===== config.mk =====
export PLATFORM = asap7
export DESIGN_NAME = spi_peripheral
export DESIGN_NICKNAME = d
export VERILOG_FILES = /design/src/rtl/spi_peripheral.sv
export SDC_FILE = /design/constraint.sdc
export NUM_CORES = 1
export LEC_CHECK = 0
export BUFFER_PORTS_ARGS = -buffer_cell BUFx2_ASAP7_75t_R
export CORE_MARGIN = 1
export CORE_UTILIZATION = 55
export CORNER = TC
export CTS_BUF_LIST = BUFx8_ASAP7_75t_R
export CTS_CLUSTER_DIAMETER = 25
export DETAILED_ROUTE_END_ITERATION = 16
export PLACE_DENSITY = 0.8
export SETUP_SLACK_MARGIN = 50.0
export SLEW_MARGIN = 20
export SYNTH_ARGS = -nofsm -noshare
export SYNTH_HDL_FRONTEND = slang
export SYNTH_SLANG_ARGS = --single-unit

===== constraint.sdc =====
# times in ps, capacitances in fF
create_clock -name clk -period 4370 [get_ports clk]
set_input_delay 655.5 -clock clk [delete_from_list [all_inputs] [get_ports clk]]
set_output_delay 655.5 -clock clk [all_outputs]
set_load 5 [all_outputs]

===== src/rtl/spi_peripheral.sv =====
// spi_peripheral: SPI mode-0 subordinate with an ADXL362-style 8-bit register file (0x0A write, 0x0B read).
// Optional build macro SPI_PERIPHERAL_BURST_EN enables multi-byte, auto-incrementing transfers. Rev 1.0
`timescale 1ns/1ps
`default_nettype none

module spi_peripheral #(
  parameter int         CLK_FREQUENCY = 100_000_000,
  parameter int         NUM_REGS      = 64,
  parameter logic [7:0] DEVID_VAL     = 8'hAD,
  parameter logic [7:0] PARTID_VAL    = 8'hF2
) (
  input  logic       clk,
  input  logic       rst,
  input  logic       sclk,
  input  logic       mosi,
  input  logic       cs,
  output logic       miso,
  input  logic [7:0] status_in,
  output logic       reg_wr_valid,
  output logic [7:0] reg_wr_addr,
  output logic [7:0] reg_wr_data,
  output logic       busy
);

  localparam int         AW            = (NUM_REGS > 1) ? $clog2(NUM_REGS) : 1;
  localparam logic [7:0] CMD_WR        = 8'h0A;
  localparam logic [7:0] CMD_RD        = 8'h0B;
  localparam logic [7:0] SOFT_RST_ADDR = 8'h1F;
  localparam logic [7:0] SOFT_RST_KEY  = 8'h52;
`ifdef SPI_PERIPHERAL_BURST_EN
  localparam bit BURST = 1'b1;
`else
  localparam bit BURST = 1'b0;
`endif

  // Legal configurations generate nothing here; SCLK must stay at or below CLK_FREQUENCY/8.
  if (CLK_FREQUENCY < 8 || NUM_REGS > 256) begin : g_param_range
  end

  typedef enum logic [2:0] {
    S_IDLE    = 3'd0,
    S_CMD     = 3'd1,
    S_ADDR    = 3'd2,
    S_WR_DATA = 3'd3,
    S_RD_DATA = 3'd4,
    S_IGNORE  = 3'd5
  } state_t;

  state_t state, state_n;

  logic [1:0] sclk_sync, mosi_sync, cs_sync;
  logic       sclk_d, cs_d, armed;
  logic       sclk_s, mosi_s, cs_s;
  logic       rise, fall, cs_fall, byte_done;

  logic [2:0] bitcnt;
  logic [6:0] shift_in;
  logic [7:0] shift_out;
  logic [7:0] addr;
  logic       is_wr;
  logic [7:0] regs [NUM_REGS];

  logic [7:0] sh_next, rd_addr, rd_data;
  logic       wr_ok;

  // cs flops reset "low" so a cs held low across reset never looks like a fresh fall.
  always_ff @(posedge clk or posedge rst) begin
    if (rst) begin
      sclk_sync <= '0;
      mosi_sync <= '0;
      cs_sync   <= '0;
      sclk_d    <= 1'b0;
      cs_d      <= 1'b0;
      armed     <= 1'b0;
      busy      <= 1'b0;
    end else begin
      sclk_sync <= {sclk_sync[0], sclk};
      mosi_sync <= {mosi_sync[0], mosi};
      cs_sync   <= {cs_sync[0], cs};
      sclk_d    <= sclk_sync[1];
      cs_d      <= cs_sync[1];
      if (cs_sync[1]) armed <= 1'b1;
      busy      <= armed & ~cs_sync[1];
    end
  end

  assign sclk_s    = sclk_sync[1];
  assign mosi_s    = mosi_sync[1];
  assign cs_s      = cs_sync[1];
  assign rise      = sclk_s & ~sclk_d;
  assign fall      = ~sclk_s & sclk_d;
  assign cs_fall   = cs_d & ~cs_s;
  assign byte_done = rise & (bitcnt == 3'd7);
  assign sh_next   = {shift_in, mosi_s};

  function automatic logic implemented(input logic [7:0] a);
    return int'({24'd0, a}) < NUM_REGS;
  endfunction

  function automatic logic read_only(input logic [7:0] a);
    return (a <= 8'h03) || (a == 8'h0B);
  endfunction

  assign wr_ok   = implemented(addr) && !read_only(addr);
  assign rd_addr = (state == S_ADDR) ? sh_next : addr + 8'd1;

  always_comb begin
    rd_data = 8'h00;
    case (rd_addr)
      8'h00:   rd_data = DEVID_VAL;
      8'h01:   rd_data = 8'h1D;
      8'h02:   rd_data = PARTID_VAL;
      8'h03:   rd_data = 8'h01;
      8'h0B:   rd_data = status_in;
      default: if (implemented(rd_addr)) rd_data = regs[rd_addr[AW-1:0]];
    endcase
  end

  always_ff @(posedge clk or posedge rst) begin
    if (rst) state <= S_IDLE;
    else     state <= state_n;
  end

  always_comb begin
    state_n = state;
    case (state)
      S_IDLE:    if (cs_fall) state_n = S_CMD;
      S_CMD:     if (byte_done)
                   state_n = (sh_next == CMD_WR || sh_next == CMD_RD) ? S_ADDR : S_IGNORE;
      S_ADDR:    if (byte_done) state_n = is_wr ? S_WR_DATA : S_RD_DATA;
      S_WR_DATA,
      S_RD_DATA: if (byte_done && !BURST) state_n = S_IGNORE;
      default:   state_n = state;
    endcase
    if (cs_s) state_n = S_IDLE;
  end

  always_ff @(posedge clk or posedge rst) begin
    if (rst) begin
      bitcnt       <= '0;
      shift_in     <= '0;
      shift_out    <= '0;
      addr         <= '0;
      is_wr        <= 1'b0;
      miso         <= 1'b0;
      reg_wr_valid <= 1'b0;
      reg_wr_addr  <= '0;
      reg_wr_data  <= '0;
      for (int i = 0; i < NUM_REGS; i++) regs[i] <= '0;
    end else begin
      reg_wr_valid <= 1'b0;
      if (cs_s || state == S_IDLE) begin
        bitcnt <= '0;
        miso   <= 1'b0;
      end else begin
        if (rise && state != S_IGNORE) begin
          shift_in <= sh_next[6:0];
          bitcnt   <= bitcnt + 3'd1;
        end
        case (state)
          S_CMD: if (byte_done) is_wr <= (sh_next == CMD_WR);
          S_ADDR: if (byte_done) begin
            addr      <= sh_next;
            shift_out <= rd_data;
          end
          S_RD_DATA: begin
            if (fall) begin
              miso      <= shift_out[7];
              shift_out <= {shift_out[6:0], 1'b0};
            end
            if (byte_done) begin
              if (BURST) begin
                addr      <= addr + 8'd1;
                shift_out <= rd_data;
              end else begin
                miso <= 1'b0;
              end
            end
          end
          S_WR_DATA: if (byte_done) begin
            if (wr_ok) begin
              reg_wr_valid <= 1'b1;
              reg_wr_addr  <= addr;
              reg_wr_data  <= sh_next;
              if (addr == SOFT_RST_ADDR && sh_next == SOFT_RST_KEY) begin
                for (int i = 0; i < NUM_REGS; i++) regs[i] <= '0;
              end else begin
                regs[addr[AW-1:0]] <= sh_next;
              end
            end
            if (BURST) addr <= addr + 8'd1;
          end
          S_IGNORE: miso <= 1'b0;
          default: ;
        endcase
      end
    end
  end

endmodule

`default_nettype wire


==> key figures <==
Detailed routing
  • Post-route ant nets: 0
  • First-pass iteration count of the detailed router: 6
  • Routed WL per cell: 3.327 µm
  • Final wirelength: 12020 µm
  • Drt initial violations: 1245
  • DR DRC count: 0
  • Wl on M2: 3384 µm
  • Vias per inst: 9.046
  • DR WL M4: 2517 µm
  • M3 wire len: 5766 µm
  • Vias: 32690

Worst hold path
  • Worst hold-check path type: reg2reg
  • Cells on Worst Hold Path: 1
  • End of the worst hold path: cs_sync[1]
  • HP Start: cs_sync[0]

Logic synthesis
  • Sequential area share after synthesis: 49.74%
  • Dominant cell type by area after synthesis: DFFASRHQNx1
  • Syn avg cell area: 0.1511 µm²
  • Synth top area share: 49.74%
  • Top cells by count, synth: AO21x1 (578), DFFASRHQNx1 (570), NOR2x1 (437)
  • Count leader, synth: AO21x1
  • Compound-Gate Fraction of Synth Area: 26.17%
  • Synthesis Warnings: 1
  • Yosys cell types: 49
  • Async SR Flop Fraction: 100.0%
  • Combinational family with the most area after synthesis: compound AO/OA/AOI/OAI gates
  • Post-Synthesis Cells: 2875
  • Simple-Gate Fraction of Synth Area: 18.63%
  • Yosys reg bits: 570
  • Syn Std Cell Area: 434.4 µm²
  • Largest cells by area after synthesis: DFFASRHQNx1 (50%), AO21x1 (12%), NOR2x1 (8.8%), OAI22x1 (4.0%), BUFx2 (4.0%)
  • Adder-cell area share of the yosys netlist: 0%
  • Top FF cell, synth: DFFASRHQNx1
  • XOR/XNOR share of the synthesized area: 0.07383%

Placement
  • Post-place setup slack: 3373 ps
  • RePlAce Congestion: 0.6306
  • Port Buffers: 31
  • Placed insts: 3493
  • Detail Placement HPWL: 7428 µm

Floorplanning
  • Die height: 30.11 µm
  • # IOs: 32
  • # rows: 103
  • CORE AREA: 779.4 µm²
  • Area of the die: 906.3 µm²
  • Chip width: 30.11 µm
  • Starting Density: 55.74%

Worst setup path
  • CP max stage cell: BUFx3
  • CP required: 4482 ps
  • CP max FO: 84
  • Reg-to-reg startpoint: state[1]
  • CP Launch Type: primary input
  • FF-to-FF path depth: 10
  • Slowest cell delay on critical path: 98 ps
  • Cell Chain, Critical Path: BUFx2, INVx4, BUFx6f, BUFx24, BUFx3
  • CP Data Arrival Time: 1014 ps
  • Worst r2r dst: shift_out[5]
  • Setup slack, reg-to-reg: 3607 ps
  • Worst Setup Path Type: in2async
  • Crit end category: async pin

Power and ir drop
  • Pwr Total: 0.0002264 W
  • Peak supply drop: 0.2461 mV
  • PwrDens: 482.3 nW/µm²
  • P_leak: 357.8 nW

Clock network
  • H-Tree Depth: 3
  • Worst-path clk slew: 15 ps
  • Num CTS Buffers: 69
  • TritonCTS clock tree: done
  • Post-CTS Resized: 0
  • Root Buffer: BUFx8
  • CTS Buffer Depth: 3
  • CTS Sinks: 570
  • Setup bufs post-CTS: 0
  • Cts hold-fix bufs: 0
  • Worst skew pair latency: 94 ps

Timing
  • Rel. slew slack: 19.08%
  • Fin crit share: 20.65%
  • Setup WS post-layout: 3468 ps
  • Setup TNS: 0 ps
  • Max frequency: 1.108 GHz
  • Worst Tran Pin Value: 258.9 ps
  • Unrepaired setup endpoints after global routing: false
  • Crit path time final: 902.3 ps
  • Final slew viol count: 0
  • Worst clock skew: 7.067 ps
  • Finish-stage setup viols: 0
  • Hold Fails Final Rpt: 0

Global routing
  • Largest net degree at the start of global routing: 179
  • Overflow after GRT: 0
  • Vias in the first global route: 28420
  • Gr usage total: 15.67%
  • First-pass GRT wire length: 17450 µm

Cells and area
  • Final Non-Filler Cells: 3613
  • Fin nets: 3324
  • Area Growth Syn to Fin: 8.055%
  • Layout cell share with drive strength beyond 1: 16.51%
  • Antenna cells: 0

Flow run
  • Number of max-cap violations: 0

Outcome
  • Status: finished clean
critical path: cells and delay by family:
family | cells | cell delay, ps
buf+inv | 5 | 274
routing by layer:
layer  part of all wire, %  up-vias  GRT usage, %
M1                       -    10460             -
M2                      28    17790         36.13
M3                      48     4061         31.25
M4                      21      346         7.054
M5                     2.8       22         2.956
M6                    0.16        0             0
M7                       0        -             0
cells in the final DEF, fill, tap and decap left out, drive strengths merged, types with 3 or more instances in the layout:
cell type,synthesis,layout
AO21,578,578
DFFASRHQN,570,570
TIEHI,1,570
NOR2,438,438
AND3,163,163
BUF,271,148
OAI22,120,120
OA21,109,109
AND2,106,106
INV,61,95
OA211,70,70
NAND2,53,53
OR3,52,52
OA22,43,43
AO221,39,39
OR2,33,33
OR4,28,28
OAI21,26,26
AND4,26,26
AOI21,22,22
AO32,17,17
OA33,7,7
AOI211,6,6
OA31,5,5
AO33,5,5
OA222,4,4
AND5,4,4
AO22,3,3
AO222,3,3
metrics by stage:
step | util (%) | cell area, µm² | hold WS, ps
final | 60.23 | 469.4 | 43.66
after global routing | 60.23 | 469.4 | 47.72
after CTS | 59.95 | 467.2 | 43.01
after detailed placement | 57.92 | 451.4 | 48.18
after global placement | 57.92 | 451.4 | 46.87
after floorplan | - | 459.3 | 46.63
flip-flops by register name (all words and copies together) (netlist names), 3 cells and up:
| register | flops |
|---|---|
| shift_in | 7 |
| state | 3 |
| reg_wr_data | 8 |
| regs | 512 |
| reg_wr_addr | 8 |
| shift_out | 8 |
| addr | 8 |
| bitcnt | 3 |
power breakdown:
part,switching [W],internal [W],leakage [nW]
registers,0.00000486,0.0000871,80.6
clock network,0.0000556,0.0000641,20.5
logic,0.0000111,0.00000341,257
total,0.0000715,0.000155,358
area by class of cell:
| class | count | area (µm²) |
|---|---|---|
| Clock inverter | 34 | 1.648 |
| Multi-Input combinational cell | 1972 | 194.9 |
| Tap cell | 258 | 7.523 |
| Clock buffer | 81 | 14.17 |
| Sequential cell | 570 | 216.1 |
| Timing Repair Buffer | 67 | 7.392 |
| Tie cell | 570 | 24.93 |
| Inverter | 61 | 2.756 |
| Fill cell | 3789 | 310.0 |
cell families after synthesis:
| group | Yosys count |
|---|---|
| buffers and inverters | 332 |
| AO/OA/AOI/OAI | 1063 |
| XOR/XNOR | 2 |
| flip-flops | 570 |
| AND/OR/NAND/NOR | 907 |
| other | 1 |
how the worst max path moves through the flow:
stage	end	cells after the start	start
after floorplan	addr[0]	1	rst
final	regs[231]	5	rst
after global routing	regs[229]	5	rst
after detailed placement	regs[395]	4	rst
after CTS	regs[396]	4	rst
after global placement	regs[395]	4	rst
(Power assumes the default switching activity.)
